--- config.mk ---
export PLATFORM = ihp-sg13g2
export DESIGN_NAME = hdmi_timing
export DESIGN_NICKNAME = d
export VERILOG_FILES = /design/src/rtl/hdmi_timing.sv
export SDC_FILE = /design/constraint.sdc
export NUM_CORES = 1
export LEC_CHECK = 0
export ABC_CLOCK_PERIOD_IN_PS = 1700
export BUFFER_PORTS_ARGS = -buffer_cell sg13g2_buf_1
export CAP_MARGIN = 40
export CORE_AREA = 18 18 98 101
export DETAILED_ROUTE_END_ITERATION = 12
export DIE_AREA = 0 0 116 119
export GPL_TIMING_DRIVEN = 0
export HOLD_SLACK_MARGIN = 0.1
export SYNTH_ARGS = -nofsm -noshare
export SYNTH_HDL_FRONTEND = slang
export SYNTH_SLANG_ARGS = --single-unit
--- constraint.sdc ---
create_clock -name clk -period 1.7 [get_ports clk]
set_clock_uncertainty 0.15 [all_clocks]
set_input_delay 0.085 -clock clk [delete_from_list [all_inputs] [get_ports clk]]
set_output_delay 0.085 -clock clk [all_outputs]
set_load 0.005 [all_outputs]
--- src/rtl/hdmi_timing.sv ---
// -----------------------------------------------------------------------------
// hdmi_timing
//
// Raster timing generator for the 640x480@60 display path. The system clock
// is divided down to the pixel rate, and horizontal and vertical counters
// sweep the full raster, blanking included.
//
// All outputs are registers. On every clk edge they are loaded from the
// counters' *next* values. As a result x, y, hsync, vsync and video_on always
// describe the same pixel, with no extra pipeline latency.
//
// Ports
//   clk        in   system clock
//   reset      in   asynchronous, active-low reset
//   x          out  current horizontal position, 0..H_TOTAL-1
//   y          out  current vertical position, 0..V_TOTAL-1
//   hsync      out  horizontal sync, active low
//   vsync      out  vertical sync, active low
//   video_on   out  high inside the visible area
//   p_clock    out  50%-duty pixel clock, period CLK_DIV clks
//   frame_tick out  one-clk pulse when position (0,0) is entered
//
// Both totals must fit in 10 bits. CLK_DIV must be even and >= 2.
// -----------------------------------------------------------------------------
module hdmi_timing #(
   parameter int unsigned CLK_DIV   = 4,
   parameter int unsigned H_VISIBLE = 640,
   parameter int unsigned H_FRONT   = 16,
   parameter int unsigned H_SYNC    = 96,
   parameter int unsigned H_BACK    = 48,
   parameter int unsigned V_VISIBLE = 480,
   parameter int unsigned V_FRONT   = 10,
   parameter int unsigned V_SYNC    = 2,
   parameter int unsigned V_BACK    = 33
) (
   input  logic       clk,
   input  logic       reset,
   output logic [9:0] x,
   output logic [9:0] y,
   output logic       hsync,
   output logic       vsync,
   output logic       video_on,
   output logic       p_clock,
   output logic       frame_tick
);

   localparam int unsigned H_TOTAL = H_VISIBLE + H_FRONT + H_SYNC + H_BACK;
   localparam int unsigned V_TOTAL = V_VISIBLE + V_FRONT + V_SYNC + V_BACK;
   localparam int unsigned DIV_W   = $clog2(CLK_DIV);

   localparam logic [DIV_W-1:0] DIV_LAST = DIV_W'(CLK_DIV - 1);
   localparam logic [DIV_W-1:0] DIV_HALF = DIV_W'(CLK_DIV / 2);

   localparam logic [9:0] H_LAST   = 10'(H_TOTAL - 1);
   localparam logic [9:0] V_LAST   = 10'(V_TOTAL - 1);
   localparam logic [9:0] H_VIS    = 10'(H_VISIBLE);
   localparam logic [9:0] V_VIS    = 10'(V_VISIBLE);
   localparam logic [9:0] HS_START = 10'(H_VISIBLE + H_FRONT);
   localparam logic [9:0] HS_END   = 10'(H_VISIBLE + H_FRONT + H_SYNC - 1);
   localparam logic [9:0] VS_START = 10'(V_VISIBLE + V_FRONT);
   localparam logic [9:0] VS_END   = 10'(V_VISIBLE + V_FRONT + V_SYNC - 1);

   logic [DIV_W-1:0] div_cnt;
   logic [DIV_W-1:0] div_nxt;
   logic             p_tick;
   logic [9:0]       h_cnt;
   logic [9:0]       v_cnt;
   logic [9:0]       h_nxt;
   logic [9:0]       v_nxt;
   logic             h_wrap;
   logic             v_wrap;

   // Next-state values. Every registered output is derived from these, so the
   // outputs change on the same edge as the counters.
   always_comb begin
      p_tick  = (div_cnt == DIV_LAST);
      h_wrap  = (h_cnt == H_LAST);
      v_wrap  = (v_cnt == V_LAST);
      div_nxt = p_tick ? '0 : div_cnt + 1'b1;
      h_nxt   = h_cnt;
      v_nxt   = v_cnt;
      if (p_tick) begin
         if (h_wrap) begin
            h_nxt = '0;
            v_nxt = v_wrap ? '0 : v_cnt + 10'd1;
         end else begin
            h_nxt = h_cnt + 10'd1;
         end
      end
   end

   // Reset parks the counters on the last pixel of the frame. The first
   // p_tick after release therefore wraps them to (0,0) and fires frame_tick.
   always_ff @(posedge clk or negedge reset) begin
      if (!reset) begin
         div_cnt    <= '0;
         h_cnt      <= H_LAST;
         v_cnt      <= V_LAST;
         hsync      <= 1'b1;
         vsync      <= 1'b1;
         video_on   <= 1'b0;
         p_clock    <= 1'b0;
         frame_tick <= 1'b0;
      end else begin
         div_cnt    <= div_nxt;
         h_cnt      <= h_nxt;
         v_cnt      <= v_nxt;
         hsync      <= !((h_nxt >= HS_START) && (h_nxt <= HS_END));
         vsync      <= !((v_nxt >= VS_START) && (v_nxt <= VS_END));
         video_on   <= (h_nxt < H_VIS) && (v_nxt < V_VIS);
         // The pixel clock falls on the counter-update edge and rises half a
         // pixel later. Downstream posedge capture then sees settled outputs.
         p_clock    <= (div_nxt >= DIV_HALF);
         frame_tick <= p_tick && h_wrap && v_wrap;
      end
   end

   assign x = h_cnt;
   assign y = v_cnt;

endmodule

==> key figures, run 1 <==
Outcome
  • Status: complete, no violations

Timing
  • Final Setup Violations: 0
  • Final hold vios: 0
  • Period utilisation layout: 0.935
  • Crit path time final: 1590 ps
  • Worst Tran Pin Value: 319 ps
  • Max-fanout violation count: 0
  • Fmax: 629 MHz
  • Setup TNS: 0 ps
  • Final WS setup: roughly 110 ps
  • RSZ-0062 raised after global routing: false
  • Final Max Tran Viols: 0
  • Hold WS: 142 ps
  • Slew headroom: 0.873

Critical path
  • R2r startpoint: div_cnt[0]
  • Crit path max fanout: 8
  • Crit path DAT: 1490 ps
  • CP Launch Type: flip-flop
  • Critical Path RT: 1600 ps
  • Crit Path Class: flip-flop to flip-flop
  • Crit end category: flip-flop
  • Crit path from: div_cnt[0]

Logic synthesis
  • Syn nets: 146
  • Sequential fraction of the synthesis area: 0.516
  • Mean post-synth cell area: 17.1 um2
  • Distinct cells, synth: 29
  • Area fraction of the dominant cell type after synthesis: 0.516
  • Top cells by area, synth: dfrbpq_1 52%, xnor2_1 4.7%, inv_1 3.7%
  • Synth Flop Type: dfrbpq_1
  • Area leader, netlist: dfrbpq_1
  • Synthesized flop and latch total: 26
  • Cell Area, Synth: roughly 2500 um2
  • Syn Inst Count: 144
  • Synth warn: 1

Place
  • HPWL Detailed: 3510 um
  • Port bufs: 26
  • Routability cong.: approximately 0.46
  • Placed cell area: 2720 um2
  • Dpl ws: around 50 ps
  • Placed cells: 179

GRT
  • Total GRT Usage: 0.0463
  • First-pass GRT wire length: between 7000 and 8000 um
  • Largest net degree at the start of global routing: 9
  • Initial antenna violation count: 0
  • Total global routing overflow: 0
  • Vias in the first global route: 1140

Clock network
  • CTS tree: done
  • Num CTS Buffers: 5
  • Clk sinks: 26
  • Worst-path clk slew: 50 ps
  • Clock latency on the worst-skew pair: 190 ps
  • CTS root buffer: buf_4
  • CTS Buffer Depth: 2
  • H-tree depth: 2

Route
  • WL/cell: 23.6 um
  • Iteration-0 DRC Markers: 53
  • Drt first pass iters: 4
  • Routed vias: 1201
  • Drt total wl: 4460 um
  • DRC: 0
  • DRT antenna net count: 0
  • Vias per std cell: ~6.4

Power
  • Tot Pwr: 1.05 mW
  • Power Dens Cells: 368 nW/um2
  • P_leak: 229 nW
  • VDD IR-drop max: roughly 0.0013 V

Die
  • Tapcell count: 0
  • Full die area: 13800 um2
  • Die height: 119 um
  • Core Area: roughly 6300 um2
  • Starting density of the core: 0.390
  • Rows: 21
  • I/O Pins: 27
  • Die Wd: 116 um

Finish
  • Syn-to-layout area delta: 15.4%
  • Design area: 2850 um2
  • Cell Count, Final, Fillers Out: around 190
  • Most frequent cells in the layout: 38 x buf_1, 25 x dfrbpq_1, 19 x inv_1
  • Most common cell after layout, fill and taps aside: buf_1
  • Final Util: 0.450
  • Share of cells above drive strength 1: 0.0899
  • NumNets Final: 191
  • Antenna cells: 0

Hold path
  • Type of the tightest min-delay check: flip-flop to flip-flop
  • Hold_sp: x[0]

Run
  • Max_cap viols: 0
==> routing by layer <==
layer   GRT usage  routed length (um)  up-vias
Metal5          0                   9        -
Metal4          0                 238        4
Metal3     0.0666                1760       45
Metal2      0.128                2460      541
Metal1          -                   -      611
==> cell usage after synthesis, types with 2 or more instances <==
cell and count:
o21ai_1 9, buf_1 2, nand2b_1 3, nor4_2 2, dfrbpq_1 26, xnor2_1 8
and2_1 2, a21o_1 3, xor2_1 4, nor3_1 10, nand3b_1 2, nand4_1 5
nand3_1 10, buf_8 2, inv_1 17, and4_1 3, nor4_1 8, nor2_1 5
nand2_1 12, and3_1 2
==> report_power, final <==
group          total [mW]  switching [mW]  internal, mW
clock               0.243           0.130         0.112
combinational      0.0117         0.00868       0.00295
sequential          0.794               0         0.794
total                1.05           0.139         0.910
==> kinds of logic (layout without fill, tap and decap cells) <==
family	after synthesis	in the layout	synth area share
AND/OR/NAND/NOR	69	69	0.281
flip-flops	26	26	0.516
buffers and inverters	22	67	0.0683
AO/OA/AOI/OAI	14	14	0.0566
XOR/XNOR	12	12	0.0705
multiplexers	1	1	0.00808
==> path summary, 6_finish.rpt <==
| path | to | slack [ps] | cells past startpoint |
|---|---|---|---|
| max in group asynchronous | frame_tick | 410 | 5 |
| worst min register to register | x[0] | 140 | 1 |
| worst max-delay path | vsync | 110 | 7 |
| min in group asynchronous | x[8] | 440 | 3 |
| worst max register to register | vsync | 110 | 7 |
| worst min-delay path | x[0] | 140 | 1 |
==> state kept, by name, indices dropped and copies added (netlist names) <==
| register | count |
|---|---|
| div_cnt | 2 |
| x | 10 |
| video_on | 1 |
| vsync | 1 |
| hsync | 1 |
| y | 10 |
| frame_tick | 1 |
==> worst max-delay path: stages, from the launching register on <==
cell and delay, ps:
dfrbpq_1 230, nand3b_1 100, buf_4 90, buf_2 110, nand3b_1 200, nor4_2 210
mux2_2 220, nor4_1 140
==> final cells by class <==
class	instances	area [um2]
repair buffers	38	287
fillers	384	3480
inverters	17	92.5
clock buffers	5	72.6
multi-input cells	96	1030
flip-flops and latches	26	1280
plain buffers	5	76.2
clock inverters	2	10.9
==> what timing repair did <==
item	CTS	global route
hold buffers	1	0
setup buffers	0	2
endpoints found under the setup margin	0	2
gates resized for setup	0	3
endpoints found under the hold margin	2	0
Power figures use the tool's default switching activity.
==> run 2: changes to the inputs <==
GPL_ROUTABILITY_DRIVEN = 0   (was not set)
PLACE_DENSITY = 0.71   (was not set)
==> run 2 against run 1 <==
  * Total power is 0.86% lower
  * Critical path type unchanged
  * Final cell count stayed put
  * Design area hardly changed
==> key figures, run 2 (same netlist as run 1, synthesis figures left out) <==
Die
  • Core Area: 6330 um2 (unchanged)
  • Die height: 119 um (unchanged)
  • Starting density of the core: 0.390 (unchanged)
  • I/O Pins: 27 (unchanged)
  • Tapcell count: 0 (unchanged)
  • Rows: 21 (unchanged)
  • Die Wd: 116 um (unchanged)
  • Full die area: 13800 um2 (unchanged)

Timing
  • Setup TNS: 0 ps (unchanged)
  • Period utilisation layout: 0.932 (was 0.935)
  • Slew headroom: 0.906 (was 0.873)
  • Worst Tran Pin Value: 236 ps (was 319 ps)
  • Final hold vios: 0 (unchanged)
  • Max-fanout violation count: 0 (unchanged)
  • RSZ-0062 raised after global routing: false (unchanged)
  • Final Setup Violations: 0 (unchanged)
  • Crit path time final: 1580 ps (was 1590 ps)
  • Final Max Tran Viols: 0 (unchanged)
  • Fmax: 631 MHz (was 629 MHz)

GRT
  • Total global routing overflow: 0 (unchanged)
  • Largest net degree at the start of global routing: 9 (unchanged)
  • First-pass GRT wire length: 6690 um (was 7150 um)
  • Vias in the first global route: 1102 (was 1140)
  • Initial antenna violation count: 0 (unchanged)
  • Total GRT Usage: 0.0436 (was 0.0463)

Route
  • Iteration-0 DRC Markers: 70 (was 53)
  • Vias per std cell: 5.97 (was 6.35)
  • WL/cell: 22.6 um (was 23.6 um)
  • Drt first pass iters: 4 (unchanged)
  • Routed vias: 1128 (was 1201)
  • DRT antenna net count: 0 (unchanged)
  • DRC: 0 (unchanged)
  • Drt total wl: 4280 um (was 4460 um)

Critical path
  • CP max-delay cell: mux2_2 (was dfrbpq_1)
  • Top Family by Delay on Critical Path: simple AND/OR/NAND/NOR gates (unchanged)
  • Crit end category: flip-flop (unchanged)
  • Buf+Inv Stages, Crit Path: 2 (unchanged)
  • Crit Path Class: flip-flop to flip-flop (unchanged)
  • Crit path max fanout: 8 (unchanged)
  • Worst path max stage delay: 230 ps (about the same)
  • Critical Path RT: 1590 ps (was 1600 ps)
  • Crit path depth: 7 (unchanged)
  • Crit-path cells: buf_8 > buf_1 > nor3_2 > nand2_2 > nor4_2 > mux2_2 > nor4_1 (was nand3b_1 > buf_4 > buf_2 > nand3b_1 > nor4_2 > mux2_2 > nor4_1)
  • Worst reg2reg path depth: 7 (unchanged)
  • CP Launch Type: flip-flop (unchanged)
  • Crit path DAT: 1470 ps (was 1490 ps)

Outcome
  • Status: complete, no violations (unchanged)

Clock network
  • Num CTS Buffers: 5 (unchanged)
  • CTS tree: done (unchanged)
  • Post-CTS Hold Fix Bufs: 0 (was 1)
  • Worst-path clk slew: 50 ps (about the same)
  • CTS Buffer Depth: 2 (unchanged)
  • Clk sinks: 26 (unchanged)
  • CTS root buffer: buf_4 (unchanged)
  • Clock latency on the worst-skew pair: 190 ps (about the same)
  • H-tree depth: 2 (unchanged)

Finish
  • Cell Count, Final, Fillers Out: 189 (unchanged)
  • Most common cell after layout, fill and taps aside: buf_1 (unchanged)
  • Final Util: 0.450 (about the same)
  • Syn-to-layout area delta: 15.3% (was 15.4%)
  • Design area: 2850 um2 (about the same)
  • Share of cells above drive strength 1: 0.0952 (was 0.0899)
  • Antenna cells: 0 (unchanged)
  • Fill cell count: 388 (was 384)
  • NumNets Final: 191 (unchanged)
  • Most frequent cells in the layout: 38 x buf_1, 26 x dfrbpq_1, 19 x inv_1 (was 38 x buf_1, 25 x dfrbpq_1, 19 x inv_1)

Power
  • Power Internal: 908 uW (was 910 uW)
  • Clock power frac: 0.226 (was 0.232)
  • Comb pwr share: 0.010 (was 0.011)
  • Flop pwr share: 0.764 (was 0.757)
  • Sw power: 131 uW (was 139 uW)
  • VDD IR-drop max: 0.00247 V (was 0.00129 V)
  • Switching share of power: 0.126 (was 0.133)
  • P_leak: 227 nW (was 229 nW)
  • Power Dens Cells: 365 nW/um2 (was 368 nW/um2)

Place
  • Placed cells: 179 (unchanged)
  • Port bufs: 26 (unchanged)
  • Placed cell area: 2720 um2 (unchanged)
  • HPWL Detailed: 3320 um (was 3510 um)

Run
  • Max_cap viols: 0 (unchanged)

Hold path
  • Type of the tightest min-delay check: input port to asynchronous set/reset pin (was flip-flop to flip-flop)
[run 2: worst paths after layout]
check / from / to / slack (ps)
max: x[7] / vsync / 120
min: reset / y[9] / 100
max reg2reg: x[7] / vsync / 120
min reg2reg: div_cnt[0] / div_cnt[0] / 140
max in group asynchronous: reset / div_cnt[1] / 770
min in group clk: div_cnt[0] / div_cnt[0] / 140
[run 2: worst register-to-register path, delay by kind of cell (launching register included)]
kind	cells	stage delay (ps)
buffers and inverters	2	220
AND/OR/NAND/NOR	4	630
flip-flops	1	200
multiplexers	1	230
[run 2: final cells by class]
type                            instances  area, um2  share of cell area
Clock buffer                            5       72.6              0.0255
Inverter                               17       92.5              0.0325
Multi-Input combinational cell         96       1040               0.366
Timing Repair Buffer                   38        279              0.0982
Buffer                                  5       76.2              0.0268
Clock inverter                          2       10.9             0.00382
Sequential cell                        26       1270               0.447
[run 2: timing repair]
action / 4_1_cts / 5_1_grt
endpoints found under the setup margin: 0 / 1
resized for setup: 0 / 3
setup buffers: 0 / 3
[run 2: metrics by stage]
stage	setup slack, ps	hold slack, ps	total power [mW]
5_1_grt	2.76	112	1.07
2_1_floorplan	357	32.0	0.805
3_5_place_dp	69.5	129	0.815
6_report	116	98.5	1.04
3_3_place_gp	221	123	0.813
4_1_cts	41.1	107	1.05
[run 2: per-layer routing]
metal / wire, um / part of all wire / vias up / GRT usage
Metal4: 84 / 0.020 / 0 / 0
Metal2: 2450 / 0.57 / 497 / 0.117
Metal3: 1740 / 0.41 / 19 / 0.0651
Metal1: - / - / 612 / -
Metal5: 0 / 0 / - / 0
[run 2: power groups by stage]
| stage | clock network, mW | logic [mW] | registers (mW) |
|---|---|---|---|
| 6_report | 0.235 | 0.0102 | 0.795 |
| 5_1_grt | 0.266 | 0.0115 | 0.793 |
| 4_1_cts | 0.245 | 0.0106 | 0.794 |
| 3_5_place_dp | 0 | 0.0105 | 0.805 |
| 3_3_place_gp | 0 | 0.00799 | 0.805 |
| 2_1_floorplan | 0 | 0.0000151 | 0.805 |
==> run 3: changes to the inputs <==
ABC_AREA = 1   (was not set)
CORE_AREA = 18 18 95 98   (was 18 18 98 101)
DIE_AREA = 0 0 113 116   (was 0 0 116 119)
==> run 3 against run 2 <==
  * Area after synthesis shrank 8.2%
  * Sequential power about the same
  * Worst hold slack improved by 59 ps
  * Core utilization increased by 0.31 points
  * Critical endpoint is now y[8]
  * Non-clock buffer count is 7 lower
  * Register-to-register slack worse by 20 ps
  * Total power increased by 0.30%
  * Setup slack got worse by 15 ps
  * Final cell count shrank 0.53%
  * Largest cell class unchanged
  * Die area is 5.0% lower
  * Highest routed layer unchanged
  * First-iteration DRC count is 46% lower
==> key figures, run 3 <==
Route
  • Drt total wl: 3720 um (was 4280 um)
  • Iteration-0 DRC Markers: 38 (was 70)
  • WL/cell: 19.8 um (was 22.6 um)
  • Vias per std cell: 5.38 (was 5.97)
  • Drt first pass iters: 4 (unchanged)
  • Metal4 WL: 33 um (was 84 um)
  • DRC: 0 (unchanged)
  • DRT antenna net count: 0 (unchanged)
  • Metal3 WL: 1850 um (was 1740 um)
  • Routed vias: 1011 (was 1128)
  • Metal2 Routed Length: 1830 um (was 2450 um)

Critical path
  • Crit Path Class: flip-flop to flip-flop (unchanged)
  • Crit end category: flip-flop (unchanged)
  • CP max-delay cell: dfrbpq_1 (was mux2_2)
  • Crit-path cells: nand3_1 > nor3_1 > nand3_1 > buf_2 > nand2b_1 > nor2_1 > nand3_1 > xnor2_1 (was buf_8 > buf_1 > nor3_2 > nand2_2 > nor4_2 > mux2_2 > nor4_1)
  • Worst path max stage delay: 230 ps (about the same)
  • Critical Path RT: 1630 ps (was 1590 ps)
  • R2r startpoint: div_cnt[0] (was x[7])
  • Worst reg-to-reg setup slack: 100 ps (was 120 ps)
  • Buf+Inv Stages, Crit Path: 1 (was 2)
  • Crit path max fanout: 4 (was 8)
  • CP Launch Type: flip-flop (unchanged)
  • Crit path depth: 8 (was 7)
  • Crit path top cell by count: nand3_1
  • Crit path DAT: 1530 ps (was 1470 ps)
  • Worst reg2reg path depth: 8 (was 7)
  • Top Family by Delay on Critical Path: simple AND/OR/NAND/NOR gates (unchanged)
  • Worst R2R End: y[8] (was vsync)

Logic synthesis
  • Synthesized flop and latch total: 26 (unchanged)
  • Syn Inst Count: 145 (was 144)
  • Synth warn: 1 (unchanged)
  • Cell Area, Synth: 2270 um2 (was 2470 um2)
  • Most common cell in the netlist: dfrbpq_1 (unchanged)
  • Top cells by area, synth: dfrbpq_1 56%, nand2_1 8.0%, inv_1 6.0% (was dfrbpq_1 52%, xnor2_1 4.7%, inv_1 3.7%)
  • Syn nets: 147 (was 146)
  • Mean post-synth cell area: 15.6 um2 (was 17.1 um2)
  • Distinct cells, synth: 22 (was 29)
  • Area leader, netlist: dfrbpq_1 (unchanged)
  • Synth Flop Type: dfrbpq_1 (unchanged)
  • Area fraction of the dominant cell type after synthesis: 0.562 (was 0.516)
  • Post-synth top cells: 26 x dfrbpq_1, 25 x inv_1, 25 x nand2_1, 14 x nand3_1, 12 x nor2_1 (was 26 x dfrbpq_1, 17 x inv_1, 12 x nand2_1, 10 x nand3_1, 10 x nor3_1)
  • Sequential fraction of the synthesis area: 0.562 (was 0.516)

Timing
  • Final hold vios: 0 (unchanged)
  • Fmax: 625 MHz (was 631 MHz)
  • Period utilisation layout: 0.941 (was 0.932)
  • Final Max Tran Viols: 0 (unchanged)
  • Final Setup Violations: 0 (unchanged)
  • Hold WS: 157 ps (was 98.5 ps)
  • Slew headroom: 0.906 (about the same)
  • Crit path time final: 1600 ps (was 1580 ps)
  • Max-fanout violation count: 0 (unchanged)
  • Worst Tran Pin Value: 235 ps (was 236 ps)

GRT
  • First-pass GRT wire length: 6160 um (was 6690 um)
  • Initial antenna violation count: 0 (unchanged)
  • Vias in the first global route: 1072 (was 1102)
  • Total global routing overflow: 0 (unchanged)
  • Largest net degree at the start of global routing: 9 (unchanged)
  • Total GRT Usage: 0.0430 (was 0.0436)

Clock network
  • CTS Buffer Depth: 2 (unchanged)
  • Clock latency on the worst-skew pair: 200 ps (was 190 ps)
  • Clk sinks: 26 (unchanged)
  • H-tree depth: 2 (unchanged)
  • CTS tree: done (unchanged)
  • Worst-path clk slew: 50 ps (about the same)
  • Num CTS Buffers: 5 (unchanged)
  • CTS root buffer: buf_4 (unchanged)

Place
  • Placed cell area: 2500 um2 (was 2720 um2)
  • HPWL Detailed: 2950 um (was 3320 um)
  • Placed cells: 177 (was 179)
  • Port bufs: 26 (unchanged)

Finish
  • Most common cell after layout, fill and taps aside: buf_1 (unchanged)
  • Design area: 2610 um2 (was 2850 um2)
  • Cell Count, Final, Fillers Out: 188 (was 189)
  • Final Util: 0.453 (was 0.450)
  • Share of cells above drive strength 1: 0.0691 (was 0.0952)
  • Antenna cells: 0 (unchanged)
  • Most frequent cells in the layout: 34 x buf_1, 27 x inv_1, 26 x dfrbpq_1 (was 38 x buf_1, 26 x dfrbpq_1, 19 x inv_1)
  • NumNets Final: 190 (was 191)
  • Syn-to-layout area delta: 15.4% (was 15.3%)

Hold path
  • Type of the tightest min-delay check: input port to asynchronous set/reset pin (unchanged)

Die
  • Die Wd: 113 um (was 116 um)
  • Starting density of the core: 0.393 (was 0.390)
  • I/O Pins: 27 (unchanged)
  • Die height: 116 um (was 119 um)
  • Tapcell count: 0 (unchanged)
  • Rows: 20 (was 21)
  • Core Area: 5770 um2 (was 6330 um2)
  • Full die area: 13100 um2 (was 13800 um2)

Power
  • VDD IR-drop max: 0.00224 V (was 0.00247 V)
  • Power Dens Cells: 399 nW/um2 (was 365 nW/um2)
  • P_leak: 207 nW (was 227 nW)

Outcome
  • Status: complete, no violations (unchanged)

Run
  • Max_cap viols: 0 (unchanged)
## run 3: cell types whose count changed after synthesis, sizes merged, moves of 5 or more
cell and delta:
buf -5, inv +10, nand2 +13, nor2 +8, nor2b +5, nor4 -8, o21ai -5
## run 3: through the flow
stage	setup WS [ps]	TNS, ps	power [mW]
final	100	0	1.04
after CTS	58.7	0	1.05
after global placement	55.2	0	0.813
after global routing	-18.8	-18.8	1.07
after floorplan	294	0	0.805
after detailed placement	16.5	0	0.816
## run 3: per-layer routing
layer   GRT usage  vias up  share of wire
Metal3     0.0742        6           0.50
Metal5          0        -              0
Metal1          -      566              -
Metal2      0.100      439           0.49
Metal4          0        0         0.0089
## run 3: report_power, final
group	internal (mW)	switching, mW	total, mW
registers	0.795	0	0.795
clock network	0.112	0.126	0.238
logic	0.00208	0.00841	0.0105
total	0.909	0.134	1.04
## run 3: worst max-delay path by stage
stage / start / to
2_1_floorplan: div_cnt[1] / vsync
3_3_place_gp: div_cnt[0] / vsync
3_5_place_dp: div_cnt[0] / vsync
4_1_cts: div_cnt[0] / y[8]
5_1_grt: div_cnt[0] / y[8]
6_report: div_cnt[0] / y[8]
## run 3: final cells by class
class | count | area (um2)
clock buffer | 5 | 72.6
timing repair buffer | 36 | 265
clock inverter | 2 | 10.9
inverter | 27 | 154
multi-input combinational | 92 | 838
sequential | 26 | 1270
fill | 352 | 3160
## run 3: worst reg2reg max path, stage delays in order (launching register included)
cell,delay [ps]
dfrbpq_1,230
nand3_1,160
nor3_1,220
nand3_1,120
buf_2,120
nand2b_1,100
nor2_1,130
nand3_1,130
xnor2_1,120
## run 3: kinds of logic after synthesis
family | after synthesis | share of synthesized area
compound gates | 8 | 0.0320
xor+xnor | 7 | 0.0448
buf+inv | 27 | 0.0681
flops | 26 | 0.562
simple gates | 77 | 0.293
## run 3: timing repair
item	CTS	global route
pin swaps	0	1
setup endpoints to repair	1	5
hold buffers	0	0
setup buffers	1	3
gates resized for setup	0	1
